--- config.mk ---
export PLATFORM = ihp-sg13g2
export DESIGN_NAME = rbcp_stream_decoder
export DESIGN_NICKNAME = d
export VERILOG_FILES = /design/src/rtl/rbcp_stream_decoder.sv
export SDC_FILE = /design/constraint.sdc
export NUM_CORES = 1
export LEC_CHECK = 0
export ABC_AREA = 1
export ABC_CLOCK_PERIOD_IN_PS = 5700
export BUFFER_PORTS_ARGS = -buffer_cell sg13g2_buf_1
export CORE_ASPECT_RATIO = 1.75
export CORE_MARGIN = 20
export CORE_UTILIZATION = 40
export CTS_BUF_LIST = sg13g2_buf_8
export CTS_CLUSTER_DIAMETER = 50
export DETAILED_ROUTE_END_ITERATION = 16
export GPL_TIMING_DRIVEN = 0
export PLACE_DENSITY = 0.61
export SLEW_MARGIN = 0
export SYNTH_ARGS = -nofsm -noshare
export SYNTH_HDL_FRONTEND = slang
export SYNTH_SLANG_ARGS = --single-unit
--- constraint.sdc ---
create_clock -name BUS_CLK -period 5.7 [get_ports BUS_CLK]
set_clock_uncertainty 0.2 [all_clocks]
set_input_delay 0.285 -clock BUS_CLK [delete_from_list [all_inputs] [get_ports BUS_CLK]]
set_output_delay 0.285 -clock BUS_CLK [all_outputs]
set_load 0.005 [all_outputs]
--- src/rtl/rbcp_stream_decoder.sv ---
// rtl/rbcp_stream_decoder.sv - RBCP request parser, bus strobe sequencer and reply streamer
// Byte-stream in, one RBCP strobe per data byte, reply packet out; all outputs registered.
module rbcp_stream_decoder #(
    parameter int ACK_TIMEOUT = 255
) (
    input  logic        BUS_CLK,
    input  logic        BUS_RST,
    input  logic [7:0]  RX_DATA,
    input  logic        RX_VALID,
    input  logic        RX_LAST,
    output logic        RX_READY,
    output logic [7:0]  TX_DATA,
    output logic        TX_VALID,
    output logic        TX_LAST,
    input  logic        TX_READY,
    output logic        RBCP_ACT,
    output logic [31:0] RBCP_ADDR,
    output logic [7:0]  RBCP_WD,
    output logic        RBCP_WE,
    output logic        RBCP_RE,
    input  logic        RBCP_ACK,
    input  logic [7:0]  RBCP_RD,
    output logic        TIMEOUT_ERR,
    output logic        FORMAT_ERR
);

    typedef enum logic [3:0] {
        S_HDR, S_DROP, S_TX_HDR, S_WR_RX, S_WR_BUS, S_WR_TX, S_RD_BUS, S_RD_TX, S_DRAIN
    } state_t;

    localparam logic [15:0] WAIT_LAST = 16'(ACK_TIMEOUT - 1);

    state_t      state_q, state_d;
    logic [2:0]  hdr_idx_q, hdr_idx_d;
    logic        is_wr_q, is_wr_d;
    logic [7:0]  id_q, id_d;
    logic [7:0]  len_q, len_d;
    logic [31:0] base_q, base_d;
    logic [7:0]  idx_q, idx_d;
    logic        last_seen_q, last_seen_d;
    logic        trunc_q, trunc_d;
    logic [15:0] wait_cnt_q, wait_cnt_d;
    logic        act_clr_q, act_clr_d;
    logic        rx_ready_q, rx_ready_d;
    logic [7:0]  tx_data_q, tx_data_d;
    logic        tx_valid_q, tx_valid_d;
    logic        tx_last_q, tx_last_d;
    logic        act_q, act_d;
    logic [31:0] addr_q, addr_d;
    logic [7:0]  wd_q, wd_d;
    logic        we_q, we_d;
    logic        re_q, re_d;
    logic        tout_err_q, tout_err_d;
    logic        fmt_err_q, fmt_err_d;

    logic        rx_fire, tx_fire, idx_is_last, bad;
    logic [2:0]  hdr_nxt;
    logic [7:0]  hdr_nxt_byte, idx_next;

    assign rx_fire     = RX_VALID & rx_ready_q;
    assign tx_fire     = tx_valid_q & TX_READY;
    assign idx_is_last = (idx_q == len_q - 8'd1);
    assign idx_next    = idx_q + 8'd1;
    assign hdr_nxt     = hdr_idx_q + 3'd1;

    always_comb begin
        case (hdr_nxt)
            3'd1:    hdr_nxt_byte = is_wr_q ? 8'h88 : 8'hC8;
            3'd2:    hdr_nxt_byte = id_q;
            3'd3:    hdr_nxt_byte = len_q;
            3'd4:    hdr_nxt_byte = base_q[31:24];
            3'd5:    hdr_nxt_byte = base_q[23:16];
            3'd6:    hdr_nxt_byte = base_q[15:8];
            3'd7:    hdr_nxt_byte = base_q[7:0];
            default: hdr_nxt_byte = 8'hFF;
        endcase
    end

    always_comb begin
        state_d     = state_q;
        hdr_idx_d   = hdr_idx_q;
        is_wr_d     = is_wr_q;
        id_d        = id_q;
        len_d       = len_q;
        base_d      = base_q;
        idx_d       = idx_q;
        last_seen_d = last_seen_q;
        trunc_d     = trunc_q;
        wait_cnt_d  = wait_cnt_q;
        act_clr_d   = 1'b0;
        tx_data_d   = tx_data_q;
        tx_valid_d  = tx_valid_q;
        tx_last_d   = tx_last_q;
        act_d       = act_clr_q ? 1'b0 : act_q;
        addr_d      = addr_q;
        wd_d        = wd_q;
        we_d        = 1'b0;
        re_d        = 1'b0;
        tout_err_d  = tout_err_q;
        fmt_err_d   = fmt_err_q;
        bad         = 1'b0;

        case (state_q)
            S_HDR: if (rx_fire) begin
                case (hdr_idx_q)
                    3'd0: bad = (RX_DATA != 8'hFF);
                    3'd1: begin
                        bad     = (RX_DATA != 8'h80) && (RX_DATA != 8'hC0);
                        is_wr_d = (RX_DATA == 8'h80);
                    end
                    3'd2: id_d = RX_DATA;
                    3'd3: begin
                        bad   = (RX_DATA == 8'h00);
                        len_d = RX_DATA;
                    end
                    default: base_d = {base_q[23:0], RX_DATA};
                endcase
                if (bad) begin
                    fmt_err_d = 1'b1;
                    hdr_idx_d = 3'd0;
                    state_d   = RX_LAST ? S_HDR : S_DROP;
                end else if (hdr_idx_q == 3'd7) begin
                    hdr_idx_d = 3'd0;
                    // A write that ends on its header carries no data at all: treated as truncated header.
                    if (RX_LAST && is_wr_q) begin
                        fmt_err_d = 1'b1;
                    end else begin
                        state_d     = S_TX_HDR;
                        act_d       = 1'b1;
                        tx_valid_d  = 1'b1;
                        tx_data_d   = 8'hFF;
                        tx_last_d   = 1'b0;
                        idx_d       = 8'd0;
                        last_seen_d = RX_LAST;
                        trunc_d     = 1'b0;
                    end
                end else if (RX_LAST) begin
                    fmt_err_d = 1'b1;
                    hdr_idx_d = 3'd0;
                end else begin
                    hdr_idx_d = hdr_nxt;
                end
            end
            S_DROP: if (rx_fire && RX_LAST) state_d = S_HDR;
            S_TX_HDR: if (tx_fire) begin
                if (hdr_idx_q == 3'd7) begin
                    hdr_idx_d  = 3'd0;
                    tx_valid_d = 1'b0;
                    if (is_wr_q) begin
                        state_d = S_WR_RX;
                    end else begin
                        state_d = S_RD_BUS;
                        re_d    = 1'b1;
                        addr_d  = base_q;
                    end
                end else begin
                    hdr_idx_d = hdr_nxt;
                    tx_data_d = hdr_nxt_byte;
                end
            end
            S_WR_RX: if (rx_fire) begin
                state_d     = S_WR_BUS;
                we_d        = 1'b1;
                wd_d        = RX_DATA;
                addr_d      = base_q + {24'h0, idx_q};
                last_seen_d = RX_LAST;
                if (RX_LAST && !idx_is_last) begin
                    trunc_d   = 1'b1;
                    fmt_err_d = 1'b1;
                end
            end
            S_WR_BUS, S_RD_BUS: begin
                // The strobe cycle itself never samples ACK.
                if (we_q || re_q) begin
                    wait_cnt_d = 16'd1;
                end else if (RBCP_ACK || (wait_cnt_q == WAIT_LAST)) begin
                    if (!RBCP_ACK) tout_err_d = 1'b1;
                    tx_valid_d = 1'b1;
                    tx_last_d  = idx_is_last;
                    act_clr_d  = idx_is_last || trunc_q;
                    if (state_q == S_WR_BUS) begin
                        tx_data_d = wd_q;
                        state_d   = S_WR_TX;
                    end else begin
                        tx_data_d = RBCP_ACK ? RBCP_RD : 8'h00;
                        state_d   = S_RD_TX;
                    end
                end else begin
                    wait_cnt_d = wait_cnt_q + 16'd1;
                end
            end
            S_WR_TX, S_RD_TX: if (tx_fire) begin
                if (idx_is_last) begin
                    tx_valid_d = 1'b0;
                    tx_last_d  = 1'b0;
                    state_d    = last_seen_q ? S_HDR : S_DRAIN;
                end else begin
                    idx_d = idx_next;
                    if (state_q == S_RD_TX) begin
                        tx_valid_d = 1'b0;
                        state_d    = S_RD_BUS;
                        re_d       = 1'b1;
                        addr_d     = base_q + {24'h0, idx_next};
                    end else if (trunc_q) begin
                        tx_data_d = 8'h00;
                        tx_last_d = (idx_next == len_q - 8'd1);
                    end else begin
                        tx_valid_d = 1'b0;
                        state_d    = S_WR_RX;
                    end
                end
            end
            S_DRAIN: if (rx_fire) begin
                fmt_err_d = 1'b1;
                if (RX_LAST) state_d = S_HDR;
            end
            default: state_d = S_HDR;
        endcase

        rx_ready_d = (state_d == S_HDR) || (state_d == S_DROP) || (state_d == S_WR_RX) ||
                     ((state_d == S_DRAIN) && !last_seen_d);
    end

    always_ff @(posedge BUS_CLK) begin
        if (BUS_RST) begin
            state_q     <= S_HDR;
            hdr_idx_q   <= 3'd0;
            is_wr_q     <= 1'b0;
            id_q        <= 8'd0;
            len_q       <= 8'd0;
            base_q      <= 32'd0;
            idx_q       <= 8'd0;
            last_seen_q <= 1'b0;
            trunc_q     <= 1'b0;
            wait_cnt_q  <= 16'd0;
            act_clr_q   <= 1'b0;
            rx_ready_q  <= 1'b0;
            tx_data_q   <= 8'd0;
            tx_valid_q  <= 1'b0;
            tx_last_q   <= 1'b0;
            act_q       <= 1'b0;
            addr_q      <= 32'd0;
            wd_q        <= 8'd0;
            we_q        <= 1'b0;
            re_q        <= 1'b0;
            tout_err_q  <= 1'b0;
            fmt_err_q   <= 1'b0;
        end else begin
            state_q     <= state_d;
            hdr_idx_q   <= hdr_idx_d;
            is_wr_q     <= is_wr_d;
            id_q        <= id_d;
            len_q       <= len_d;
            base_q      <= base_d;
            idx_q       <= idx_d;
            last_seen_q <= last_seen_d;
            trunc_q     <= trunc_d;
            wait_cnt_q  <= wait_cnt_d;
            act_clr_q   <= act_clr_d;
            rx_ready_q  <= rx_ready_d;
            tx_data_q   <= tx_data_d;
            tx_valid_q  <= tx_valid_d;
            tx_last_q   <= tx_last_d;
            act_q       <= act_d;
            addr_q      <= addr_d;
            wd_q        <= wd_d;
            we_q        <= we_d;
            re_q        <= re_d;
            tout_err_q  <= tout_err_d;
            fmt_err_q   <= fmt_err_d;
        end
    end

    assign RX_READY    = rx_ready_q;
    assign TX_DATA     = tx_data_q;
    assign TX_VALID    = tx_valid_q;
    assign TX_LAST     = tx_last_q;
    assign RBCP_ACT    = act_q;
    assign RBCP_ADDR   = addr_q;
    assign RBCP_WD     = wd_q;
    assign RBCP_WE     = we_q;
    assign RBCP_RE     = re_q;
    assign TIMEOUT_ERR = tout_err_q;
    assign FORMAT_ERR  = fmt_err_q;

endmodule

---- After elaboration in Yosys (flattened, before gate mapping) ----
Index checks and enable logic that the tools add are counted.
storage, ports and cells
  register bits ........................... 139
  input port bits ......................... 22
  output and inout bits ................... 56
  word-level logic and storage cells ...... 252
operators by class
  add/subtract/negate cells ............... 6
  equal/unequal tests ..................... 53
  mux-type cells .......................... 119
  bitwise operators ....................... 8
  reductions and logical operators ........ 44
operators with widths
  operator               number
  $mux 32                7
  $mux 8                 20
  $pmux 32 s3            1
  $mux 4                 17
  $add 32x8->32          2
  $pmux 8 s7             1
  $mux 1                 51
  $ne 2x2->1 const B     19
  $mux 16                2
  $pmux 8 s4             1
  $pmux 4 s7             1
  $ne 8x8->1 const B     3
  $mux 3                 7
  $reduce_and 7->1       3
  $add 16x1->16 const B  1
  $eq 16x8->1 const B    1
  $eq 4x3->1 const B     4
  $eq 8x8->1             2
  $pmux 8 s2             1
  $eq 3x3->1 const B     5
  $reduce_and 3->1       5
  $reduce_and 13->1      1
  $eq 3x2->1 const B     4
  $eq 4x2->1 const B     3
  other kinds (33)       68

---- Longest topological paths before layout ----
Gate-level depths: netlist (run 1).
  depth in word-level cells ............... 12
  mapped depth ............................ 25
  mapped depth without buffers ............ 22

---- Least setup slack after synthesis (run 1) ----
Ideal clock, no wire load.
  path type ............................... reg-to-reg
  start point ............................. reg idx_q[1]
  end point ............................... reg addr_q[30] (netlist: RBCP_ADDR[30])
  data arrival time ....................... 2.018 ns
  required time ........................... 5.378 ns
  setup slack ............................. 3.360 ns
  stages on the path, launching flop included .. 21
  path buffers ............................ 2
  cell sequence ........................... dfrbpq_1 buf_16 nand3_1 nor2_2 nand3_1 xnor2_1 nand2_1 nand2_2 xnor2_1 nor2_1 nand3_1 nand2_2 nand3_1 nor3_2 nand3_1 nor3_2 buf_8 nand3_1 nand2_2 nand2_2 a21oi_2
on the way
  word-level cells in the longest chain between the ends .. 6
  elaborated cells between the ends (all ways) .. 11
ends and longest elaborated chain
  what                      RTL line  RTL
  start: declaration        39        logic [7:0] idx_q, idx_d;
  start signal: assignment  255       idx_q <= idx_d;
  $add 8x1->8               63        assign idx_next = idx_q + 8'd1;
  $add 32x8->32             203       addr_d = base_q + {24'h0, idx_next};
  $mux 32                   199       if (state_q == S_RD_TX) begin
  $mux 32                   193       if (idx_is_last) begin
  $mux 32                   192       S_WR_TX, S_RD_TX: if (tx_fire) begin
  $pmux 32 s3               103       case (state_q)
  end signal: assignment    265       addr_q <= addr_d;
  end: declaration          49        logic [31:0] addr_q, addr_d;
Parallel ways exist; a longest one is shown, timed or not. The select of a mux whose other input is x is not followed.
A chain may end at the register's enable or synchronous reset.

---- Final worst setup path (run 1) ----
  start point ............................. reg len_q[0]
  end point ............................... reg addr_q[31] (netlist: RBCP_ADDR[31])
on the way
  word-level cells in the longest chain between the ends .. 4
ends and longest elaborated chain
  what                               RTL line  RTL
  start: declaration                 37        logic [7:0] len_q, len_d;
  start signal: assignment           253       len_q <= len_d;
  $sub 8x1->8                        62        assign idx_is_last = (idx_q == len_q - 8'd1);
  $eq 8x8->1                         62
  $ne 2x2->1 (no source line)        -
  $reduce_and 8->1 (no source line)  -
Every way passes these cells.

==> results of run 1 <==
per-stage QoR:
stage                     worst slack, ns  hold WS (ns)  total power [mW]  util, %  cell area, µm²
final                                2.35       0.00563              2.36     49.4           17800
after global routing                 2.04        0.0114              2.43     49.4           17800
after CTS                            2.36        0.0147              2.37     49.4           17800
after detailed placement             2.37        0.0759              1.41     46.0           16600
after global placement               2.80        0.0721              1.40     45.1           16300
after floorplan                      3.36        0.0617              1.38        -           15700
state kept, by name, indices dropped and copies added, names as in the netlist:
signal / cells
TX_LAST: 1
TX_VALID: 1
TX_DATA: 8
RX_READY: 1
FORMAT_ERR: 1
RBCP_WD: 8
RBCP_ADDR: 32
hdr_idx_q: 3
RBCP_ACT: 1
idx_q: 8
TIMEOUT_ERR: 1
len_q: 8
wait_cnt_q: 16
base_q: 32
act_clr_q: 1
RBCP_RE: 1
state_q: 4
is_wr_q: 1
RBCP_WE: 1
last_seen_q: 1
id_q: 8
trunc_q: 1
power by group through the flow:
stage	Sequential, mW	Combinational, mW	Clock (mW)
4_1_cts	1.33	0.0654	0.980
5_1_grt	1.33	0.0749	1.03
3_3_place_gp	1.34	0.0600	0
2_1_floorplan	1.34	0.0382	0
3_5_place_dp	1.34	0.0645	0
6_report	1.33	0.0668	0.968
cell families (layout without fill, tap and decap cells):
group,after synthesis,after routing,synth area share (%)
compound gates,313,313,20.0
other cells,1,139,0.0493
buf+inv,189,367,9.16
flops,139,139,46.3
simple gates,347,347,20.0
xor+xnor,46,46,4.54
layout by cell type (no fill, tap or decap), types with 2 or more instances in the layout:
cell type	n
sg13g2_a22oi_1	15
sg13g2_tiehi	139
sg13g2_nand2_1	104
sg13g2_buf_1	155
sg13g2_o21ai_1	127
sg13g2_xor2_1	11
sg13g2_nor2_1	77
sg13g2_buf_16	2
sg13g2_nor2b_1	7
sg13g2_a221oi_1	10
sg13g2_nor3_2	4
sg13g2_buf_8	54
sg13g2_a21oi_1	157
sg13g2_nand2_2	11
sg13g2_nand4_1	14
sg13g2_inv_2	2
sg13g2_nor2_2	5
sg13g2_xnor2_1	35
sg13g2_and2_1	11
sg13g2_inv_1	140
sg13g2_nor3_1	40
sg13g2_nor4_1	13
sg13g2_and3_1	2
sg13g2_buf_2	7
sg13g2_nand3_1	36
sg13g2_dfrbpq_1	139
sg13g2_nand2b_1	20
sg13g2_buf_4	5
sg13g2_a21oi_2	3
what timing repair did:
action | CTS | global route
gates resized for setup | 0 | 0
endpoints found under the setup margin | 0 | 0
hold buffers | 1 | 0
hold endpoints to repair | 1 | 0
how the worst max path moves through the flow:
stage / startpoint / to / cells past startpoint
2_1_floorplan: idx_q[1] / RBCP_ADDR[30] / 20
3_3_place_gp: len_q[0] / RBCP_ADDR[30] / 17
3_5_place_dp: len_q[0] / RBCP_ADDR[31] / 19
4_1_cts: len_q[0] / RBCP_ADDR[31] / 19
5_1_grt: len_q[0] / RBCP_ADDR[31] / 19
6_report: len_q[0] / RBCP_ADDR[31] / 19
worst max-delay path, delay by kind of cell (launching register included):
| family | cells | cell delay, ns |
|---|---|---|
| buf+inv | 8 | 0.96 |
| compound gates | 2 | 0.18 |
| simple gates | 8 | 1.62 |
| xor+xnor | 1 | 0.08 |
| flops | 1 | 0.16 |
layer usage:
layer | share of wire, % | GRT usage [%] | wire length, µm
Metal5 | 0 | 0 | 0
Metal4 | 7.9 | 0.577 | 2900
Metal3 | 33 | 10.4 | 12100
Metal2 | 59 | 27.3 | 21600
area by class of cell:
cell class / count / area, µm² / share of cell area, %
Inverter: 132 / 728 / 4.09
Clock buffer: 49 / 1160 / 6.49
Multi-Input combinational cell: 706 / 6550 / 36.8
Sequential cell: 139 / 6810 / 38.3
Clock inverter: 11 / 59.9 / 0.336
Tie cell: 139 / 1010 / 5.67
Timing Repair Buffer: 118 / 865 / 4.86
Buffer: 57 / 621 / 3.49
==> run metrics, run 1 <==
status finished, violations left; violated checks max-fanout violations; setup slack of the worst register-to-register path about 2.4 ns; DR pass1 iterations 4; vertical extent of the die 294 µm; synthesized flop and latch total 139; vias in the first global route ~7500; net load switching power roughly 0.39 mW; part of the total power dissipated in combinational logic ~2.8%; global placement routability congestion 0.488; layout net count between 1000 and 1500; setup TNS 0 ns; sum of overflow across all layers after global routing 0; clock sink count 139; internal power 1.98 mW; kind of start point of the critical path register; data required time at the worst endpoint around 5.7 ns; instance count along the most critical hold path 2; Avg WL per Cell ~27 µm; HPWL reported at the end of detailed placement around 30 mm; number of antenna repair diodes 0; number of vias per cell approximately 6; Area growth, synth to finish 20.9%; leading post-synthesis cells by instance count sg13g2_a21oi_1 (157), sg13g2_dfrbpq_1 (139), sg13g2_inv_1 (129); Residual DRC 0; number of cells traversed by the worst register-to-register path 19; critical path's slowest cell sg13g2_nand4_1; effective utilization at floorplan between 40% and 50%; count of warnings emitted by yosys 1; Num CTS Buffers 49; Sw Share about 16%; number of antenna violations at the first check in global routing 0; fillcell total between 2000 and 2500; Top Ports roughly 80; capturing point of the worst reg2reg path RBCP_ADDR[31]; synthesized instance count around 1000; Critical Path Sink Type register; Overall Global Routing Usage under 10%; register clock-pin slew on the reported worst setup and hold paths roughly 0.030 ns; post-route clock period utilization between 50% and 60%; number of non-filler instances in the completed layout ~1400; number of max-fanout violations in the final report 1; Longest Clk Path Bufs 3; leakage power about 1200 nW; Worst slew margin about 78%; Via Count about 8000; post-synth top area share between 40% and 50%; Power Density about 130 nW/µm²; first-pass GRT wire length 53.9 mm; mean instance size in the synthesized netlist 14.2 µm²; Top FF cell, synth sg13g2_dfrbpq_1; buffer cell driving the clock tree root sg13g2_buf_8; hold violation count in the final report 0; largest net degree at the start of global routing 17; category of the critical setup timing path reg2reg; final setup vio count 0; # rows 66; Final Max Slew Viols 0; area of the core region approximately 36000 µm²; proportion of synthesized chip area in sequential cells a little under half; min-delay src BUS_RST; Hold Crit Class in2reg; max-cap viol count 0; count of buffers from port buffering 76; die boundary width about 180 µm; Antenna Violating Nets Remaining 0; Worst Path Arrival roughly 3.3 ns; worst-path maximum fanout 8; RSZ-0062 raised after global routing false; placed instance count roughly 1300; CTS tree done; dominant cell type by area after synthesis sg13g2_dfrbpq_1; distinct cell type count of the synthesized netlist 34; cell types occupying the most area after synthesis sg13g2_dfrbpq_1 (46%), sg13g2_a21oi_1 (9.7%), sg13g2_o21ai_1 (7.8%); source of the worst register-to-register timing path len_q[0]; Setup Fix Bufs, Post-CTS 0; worst supply voltage drop on vdd between 1.5 and 2 mV; upper clock frequency limit 0.299 GHz; Flop pwr share between 50% and 60%; Hold Path End FORMAT_ERR; latest clock arrival within the worst-skew pair approximately 0.30 ns; H-Tree Level Count 5; actual slew at the worst max-slew pin between 0.5 and 0.6 ns; fraction of final layout cells with drive strength greater than 1 7.11%; routed wire length between 30 and 40 mm; floorplan die area between 50000 and 60000 µm²; Iter 0 DRT Violations just over 600; minimum clock period approximately 3.3 ns; num tapcells 0; part of the total power dissipated in the clock network just over 40%; mapped cell area ~15000 µm²; cells along the critical path buf_1 > nor2_1 > nand2_1 > nor2_1 > inv_1 > nor3_1 > inv_1 > nand2_1 > xnor2_1 > nor4_1 > nand4_1 > nand2_1 > inv_1 > buf_4 > buf_1 > buf_8 > buf_1 > o21ai_1 > a21oi_1; Crit path largest cell delay 0.43 ns; most common cell in the synthesized netlist sg13g2_a21oi_1
Power figures use the tool's default switching activity.
==> run 2, diff against run 1 <==
--- a/config.mk
+++ b/config.mk
@@ -6,7 +6,7 @@
 export NUM_CORES = 1
 export LEC_CHECK = 0
 export ABC_AREA = 1
-export ABC_CLOCK_PERIOD_IN_PS = 5700
+export ABC_CLOCK_PERIOD_IN_PS = 3060
 export BUFFER_PORTS_ARGS = -buffer_cell sg13g2_buf_1
 export CORE_ASPECT_RATIO = 1.75
 export CORE_MARGIN = 20
@@ -15,7 +15,7 @@
 export CTS_CLUSTER_DIAMETER = 50
 export DETAILED_ROUTE_END_ITERATION = 16
 export GPL_TIMING_DRIVEN = 0
-export PLACE_DENSITY = 0.61
+export PLACE_DENSITY = 0.64
 export SLEW_MARGIN = 0
 export SYNTH_ARGS = -nofsm -noshare
 export SYNTH_HDL_FRONTEND = slang
==> constraint.sdc (replaced) <==
create_clock -name BUS_CLK -period 3.06 [get_ports BUS_CLK]
set_clock_uncertainty 0.2 [all_clocks]
set_input_delay 0.153 -clock BUS_CLK [delete_from_list [all_inputs] [get_ports BUS_CLK]]
set_output_delay 0.153 -clock BUS_CLK [all_outputs]
set_load 0.005 [all_outputs]
==> run 2 against run 1 <==
Effect of this change: the run still ends with max-fanout violations unresolved; sequential share of layout area down 1.1 points; clock-buffer cell count unchanged; hold slack better by 0.030 ns; highest routed layer is now Metal5.
==> run metrics, run 2 (synthesized netlist as in run 1, its figures left out) <==
Worst Path Arrival 2.85 ns (-0.46 ns); commonest non-fill, non-tap cells in the layout sg13g2_buf_1 (171), sg13g2_a21oi_1 (155), sg13g2_inv_1 (140); number of cells traversed by the worst register-to-register path 25 (+6); RSZ-0062 raised after global routing true; kind of start point of the critical path register; Area growth, synth to finish 24.5%; number of vias per cell 5.99 (+1.2%); part of the total power dissipated in combinational logic 3.1% (+0.3 points); buffer cell driving the clock tree root sg13g2_buf_8; H-Tree Level Count 5 (unchanged); number of antenna violations at the first check in global routing 0 (unchanged); part of the total power dissipated in the clock network 40.8% (about the same); status finished, violations left; instance count along the most critical hold path 5 (+3); leakage power 1180 nW (-2.2%); net load switching power 0.716 mW (+86%); fraction of final layout cells with drive strength greater than 1 8.27% (+1.2 points); layout net count 1404 (+2.9%); category of the critical setup timing path reg2reg; capturing point of the worst reg2reg path RBCP_ADDR[30]; Flop pwr share 56.1% (about the same); minimum clock period 2.87 ns (-0.473 ns); violated checks max-fanout violations; clock sink count 139 (unchanged); number of antenna repair diodes 0 (unchanged); num tapcells 0 (unchanged); area of the core region 36000 µm² (unchanged); worst setup path startpoint idx_q[0]; first-pass GRT wire length 54.4 mm (+0.84%); register clock-pin slew on the reported worst setup and hold paths 0.03 ns (about the same); Residual DRC 0 (unchanged); HPWL reported at the end of detailed placement 29.6 mm (-1.3%); fillcell total 2204 (-0.85%); upper clock frequency limit 0.348 GHz (+16%); worst supply voltage drop on vdd 3.96 mV (+130%); vertical extent of the die 294 µm (unchanged); effective utilization at floorplan 40.8% (unchanged); number of max-fanout violations in the final report 1 (unchanged); post-route clock period utilization 93.9% (+35 points); final setup vio count 0 (unchanged); Iter 0 DRT Violations 648 (+4.7%); # rows 66 (unchanged); Antenna Violating Nets Remaining 0 (unchanged); Longest Clk Path Bufs 3 (unchanged); Num CTS Buffers 49 (unchanged); most common cell after layout, fill and taps aside sg13g2_buf_1; setup slack of the worst register-to-register path 0.19 ns (-2.17 ns); Top Ports 78 (unchanged); die boundary width 185 µm (unchanged); number of non-filler instances in the completed layout 1391 (+3.0%); routed wire length 36.6 mm (about the same); hold violation count in the final report 0 (unchanged); data required time at the worst endpoint 3.04 ns (-2.63 ns); critical path endpoint RBCP_ADDR[30]; max-cap viol count 0 (unchanged); Power Density 241 nW/µm² (+81%); Overall Global Routing Usage 9.09% (+0.027 points); internal power 3.70 mW (+87%); sum of overflow across all layers after global routing 0 (unchanged); Avg WL per Cell 26.3 µm (-2.8%); source of the worst register-to-register timing path idx_q[0]; Hold Crit Class in2reg; total placed instance area 16600 µm² (unchanged); Sw Share 16.2% (-0.079 points); placed instance count 1290 (unchanged); count of buffers from port buffering 76 (unchanged); Final Max Slew Viols 0 (unchanged); actual slew at the worst max-slew pin 0.535 ns (-0.0260 ns); latest clock arrival within the worst-skew pair 0.31 ns (about the same); largest net degree at the start of global routing 17 (unchanged); DR pass1 iterations 4 (unchanged); floorplan die area 54300 µm² (unchanged); Worst slew margin 78.7% (+1.0 points); global placement routability congestion 0.506 (+3.7%); CTS tree done; final instance area 18300 µm² (+3.0%); Critical Path Sink Type register; worst-path maximum fanout 8 (unchanged); Via Count 8331 (+4.2%); vias in the first global route 7710 (+2.9%)
## run 2: cell types whose count changed in the layout (fill, tap and decap cells not counted), sizes merged
cell,delta
dlygate4sd3,+17
buf,+23
## run 2: area by class of cell
| cell class | count | area (µm²) | share of cell area, % |
|---|---|---|---|
| inverter | 132 | 728 | 3.97 |
| timing repair buffer | 158 | 1340 | 7.34 |
| multi-input combinational | 706 | 6600 | 36.0 |
| tie | 139 | 1010 | 5.50 |
| sequential | 139 | 6810 | 37.2 |
| clock inverter | 11 | 59.9 | 0.327 |
| buffer | 57 | 621 | 3.39 |
| clock buffer | 49 | 1160 | 6.31 |
## run 2: what timing repair did
action	4_1_cts	5_1_grt
pin swaps	2	15
hold buffers	18	0
hold endpoints to repair	38	0
setup buffers	3	20
gates resized for setup	2	18
setup endpoints to repair	15	23
## run 2: layer usage
metal / wire [µm] / vias to the layer above / global-route usage (%)
Metal1: - / 4159 / -
Metal2: 21200 / 3778 / 26.8
Metal3: 12100 / 381 / 10.6
Metal4: 3210 / 13 / 0.965
Metal5: 47 / - / 0
## run 2: worst max-delay path: stages (launching register included)
cell and delay (ns):
sg13g2_dfrbpq_2 0.20, sg13g2_buf_16 0.08, sg13g2_nand3_1 0.13, sg13g2_nor2_2 0.12, sg13g2_nand4_1 0.17, sg13g2_inv_1 0.08
sg13g2_nand2_2 0.05, sg13g2_nand3_1 0.05, sg13g2_buf_2 0.09, sg13g2_buf_2 0.09, sg13g2_nand2_1 0.05, sg13g2_nand2_1 0.06
sg13g2_nand2_2 0.06, sg13g2_nor2_2 0.05, sg13g2_nand3_1 0.08, sg13g2_nand2_2 0.06, sg13g2_nand3_1 0.11, sg13g2_nor3_2 0.14
sg13g2_nand3_1 0.15, sg13g2_nor3_2 0.20, sg13g2_buf_8 0.12, sg13g2_buf_4 0.11, sg13g2_nand3_1 0.12, sg13g2_nand2_2 0.05
sg13g2_nand2_2 0.05, sg13g2_a21oi_2 0.05
## run 2: how the worst min path moves through the flow
stage | start | endpoint
3_3_place_gp | wait_cnt_q[7] | wait_cnt_q[7]
2_1_floorplan | RBCP_ACK | TIMEOUT_ERR
6_report | RBCP_RD[0] | TX_DATA[0]
3_5_place_dp | wait_cnt_q[7] | wait_cnt_q[7]
4_1_cts | RBCP_RD[0] | TX_DATA[0]
5_1_grt | RBCP_RD[0] | TX_DATA[0]
## run 2: power groups by stage
| stage | clock network, mW | logic [mW] | registers, mW |
|---|---|---|---|
| 4_1_cts | 1.81 | 0.134 | 2.48 |
| 6_report | 1.80 | 0.138 | 2.48 |
| 2_1_floorplan | 0 | 0.0711 | 2.50 |
| 3_3_place_gp | 0 | 0.111 | 2.50 |
| 5_1_grt | 1.90 | 0.154 | 2.48 |
| 3_5_place_dp | 0 | 0.119 | 2.50 |
## run 2: metrics by stage
step	worst slack (ns)	util (%)	hold WS [ns]	power, mW	setup TNS (ns)
final	0.188	50.9	0.0356	4.41	0
after global routing	-0.0555	50.9	0.0275	4.53	-0.150
after CTS	0.0149	50.2	0.00458	4.42	0
after detailed placement	-0.258	46.0	0.0794	2.62	-3.13
after global placement	0.193	45.1	0.0714	2.61	0
after floorplan	0.720	-	0.0344	2.57	0
==> run 3, diff against run 2 <==
--- a/config.mk
+++ b/config.mk
@@ -15,6 +15,7 @@
 export CTS_CLUSTER_DIAMETER = 50
 export DETAILED_ROUTE_END_ITERATION = 16
 export GPL_TIMING_DRIVEN = 0
+export MAX_ROUTING_LAYER = Metal4
 export PLACE_DENSITY = 0.64
 export SLEW_MARGIN = 0
 export SYNTH_ARGS = -nofsm -noshare
==> constraint.sdc (replaced) <==
create_clock -name BUS_CLK -period 3.06 [get_ports BUS_CLK]
set_clock_uncertainty 0.2 [all_clocks]
set_input_delay 0.612 -clock BUS_CLK [delete_from_list [all_inputs] [get_ports BUS_CLK]]
set_output_delay 0.612 -clock BUS_CLK [all_outputs]
set_load 0.005 [all_outputs]
==> run 3 against run 2 <==
Effect of this change: the run still ends with max-fanout violations unresolved; setup slack worse by 0.021 ns; sequential power about the same; clock-buffer cell count is the same; sequential cell count stayed put; clock power is essentially flat; critical endpoint unchanged; hold slack gained 0.048 ns; register-to-register slack worse by 0.02 ns; first-iteration DRC count shrank 6.5%; largest power group unchanged; wire length is 0.54% lower; largest cell class unchanged; fmax is 0.74% lower; global-route usage grew 3.4 points.
==> run metrics, run 3 (synthesized netlist as in run 1, its figures left out) <==
Power Density 244 nW/µm² (+1.5%); max layer used Metal4; routed wire length 36.4 mm (-0.54%); buffer cell driving the clock tree root sg13g2_buf_8; Worst Path Arrival 2.87 ns (+0.02 ns); status finished, violations left; Iter 0 DRT Violations 606 (-6.5%); layout net count 1385 (-1.4%); data required time at the worst endpoint 3.04 ns (about the same); category of the critical setup timing path reg2reg; latest clock arrival within the worst-skew pair 0.31 ns (about the same); floorplan die area 54300 µm² (unchanged); first-pass GRT wire length 54.0 mm (-0.61%); worst-path maximum fanout 8 (unchanged); Hold Crit Class reg2reg; # rows 66 (unchanged); H-Tree Level Count 5 (unchanged); most common cell after layout, fill and taps aside sg13g2_buf_1; kind of start point of the critical path register; Antenna Violating Nets Remaining 0 (unchanged); Flop pwr share 56.3% (+0.2 points); Worst slew margin 78.3% (-0.32 points); leakage power 1190 nW (+1.2%); hold violation count in the final report 0 (unchanged); max-cap viol count 0 (unchanged); critical path's slowest cell sg13g2_dfrbpq_2; number of antenna violations at the first check in global routing 0 (unchanged); internal power 3.68 mW (-0.34%); total Metal4 wirelength after detailed routing 3.14 mm (-2.1%); violated checks max-fanout violations; worst-case hold slack 0.0836 ns (+0.0479 ns); number of max-fanout violations in the final report 1 (unchanged); cell occurring most often along the worst timing path sg13g2_nand3_1; post-placement worst setup slack -0.258 ns (unchanged); fraction of final layout cells with drive strength greater than 1 8.09% (-0.18 points); HPWL reported at the end of detailed placement 29.6 mm (unchanged); clock sink count 139 (unchanged); actual slew at the worst max-slew pin 0.543 ns (+0.00807 ns); number of vias per cell 5.99 (about the same); number of antenna repair diodes 0 (unchanged); commonest non-fill, non-tap cells in the layout sg13g2_buf_1 (170), sg13g2_a21oi_1 (156), sg13g2_inv_1 (140); sum of overflow across all layers after global routing 0 (unchanged); vertical extent of the die 294 µm (unchanged); routed length on Metal2 21.1 mm (-0.56%); Sw Share 16.2% (+0.021 points); Critical Path Sink Type register; cell family with most CP delay simple AND/OR/NAND/NOR gates; worst supply voltage drop on vdd 3.96 mV (about the same); DR pass1 iterations 5 (+1); final instance area 18000 µm² (-1.8%); effective utilization at floorplan 40.8% (unchanged); area of the core region 36000 µm² (unchanged); part of the total power dissipated in the clock network 40.9% (about the same); CTS tree done; buffer and inverter count on the worst path 6 (unchanged); Metal3 wire length 12.1 mm (+0.27%); post-route clock period utilization 94.6% (+0.70 points); net load switching power 0.714 mW (-0.18%); largest net degree at the start of global routing 17 (unchanged); die boundary width 185 µm (unchanged); part of the total power dissipated in combinational logic 2.8% (-0.3 points); Num CTS Buffers 49 (unchanged); global placement routability congestion 0.624 (+23%); final setup vio count 0 (unchanged); num tapcells 0 (unchanged); Crit path largest cell delay 0.20 ns (about the same); Final Max Slew Viols 0 (unchanged); core occupancy in the finished layout 49.9% (-0.90 points); Overall Global Routing Usage 12.5% (+3.4 points); upper clock frequency limit 0.346 GHz (-0.74%); Avg WL per Cell 26.5 µm (+0.84%); vias in the first global route 7674 (-0.47%); Longest Clk Path Bufs 3 (unchanged); minimum clock period 2.89 ns (+0.0214 ns); Area growth, synth to finish 22.3%; Top Ports 78 (unchanged); Via Count 8224 (-1.3%); Residual DRC 0 (unchanged); worst setup margin 0.167 ns (-0.0214 ns); count of buffers from port buffering 76 (unchanged); total placed instance area 16600 µm² (unchanged); register clock-pin slew on the reported worst setup and hold paths 0.03 ns (about the same)
-- run 3: cell types whose count changed in the layout (fill, tap and decap cells not counted), sizes merged --
cell	delta
buf	-1
dlygate4sd3	-18
-- run 3: tightest hold or removal path, delay by kind of cell, from the launching register on --
kind | cells | cell delay (ns)
DFF | 1 | 0.17
AOI/OAI and AO/OA | 1 | 0.05
and+or+nand+nor | 1 | 0.03
-- run 3: worst paths after layout --
kind | end | slack [ns] | cells past startpoint | from
min reg2reg | wait_cnt_q[7] | 0.08 | 2 | wait_cnt_q[7]
max reg2reg | RBCP_ADDR[30] | 0.17 | 25 | idx_q[0]
min | wait_cnt_q[7] | 0.08 | 2 | wait_cnt_q[7]
max | RBCP_ADDR[30] | 0.17 | 25 | idx_q[0]
-- run 3: layout make-up --
| class | instances | area (µm²) |
|---|---|---|
| fillers | 2219 | 18000 |
| flip-flops and latches | 139 | 6810 |
| multi-input cells | 706 | 6580 |
| clock buffers | 49 | 1160 |
| repair buffers | 139 | 1040 |
| tie cells | 139 | 1010 |
| inverters | 132 | 728 |
| plain buffers | 57 | 621 |
| clock inverters | 11 | 59.9 |
-- run 3: power groups by stage --
stage | clock network [mW] | registers (mW) | logic, mW
after floorplan | 0 | 2.50 | 0.0711
after global placement | 0 | 2.50 | 0.111
after detailed placement | 0 | 2.50 | 0.119
after CTS | 1.81 | 2.48 | 0.120
after global routing | 1.90 | 2.48 | 0.138
final | 1.80 | 2.48 | 0.123
-- run 3: per-stage QoR --
stage               total power [mW]  setup TNS (ns)  std cells
floorplan                       2.57               0       1173
global placement                2.61               0       1249
detailed placement              2.62           -3.13       1290
CTS                             4.41               0       1353
global route                    4.52        -0.00638       1372
finish                          4.40               0       1372
-- run 3: timing repair --
item,in CTS,in global routing
hold buffers,0,0
gates resized for setup,2,14
endpoints found under the setup margin,15,22
pin swaps,2,14
setup buffers,3,19
-- run 3: routing by layer --
metal   track usage (%)  up-vias
Metal4            0.940        0
Metal2             26.7     3728
Metal5                -        -
Metal3             10.5      379
Metal1                -     4117
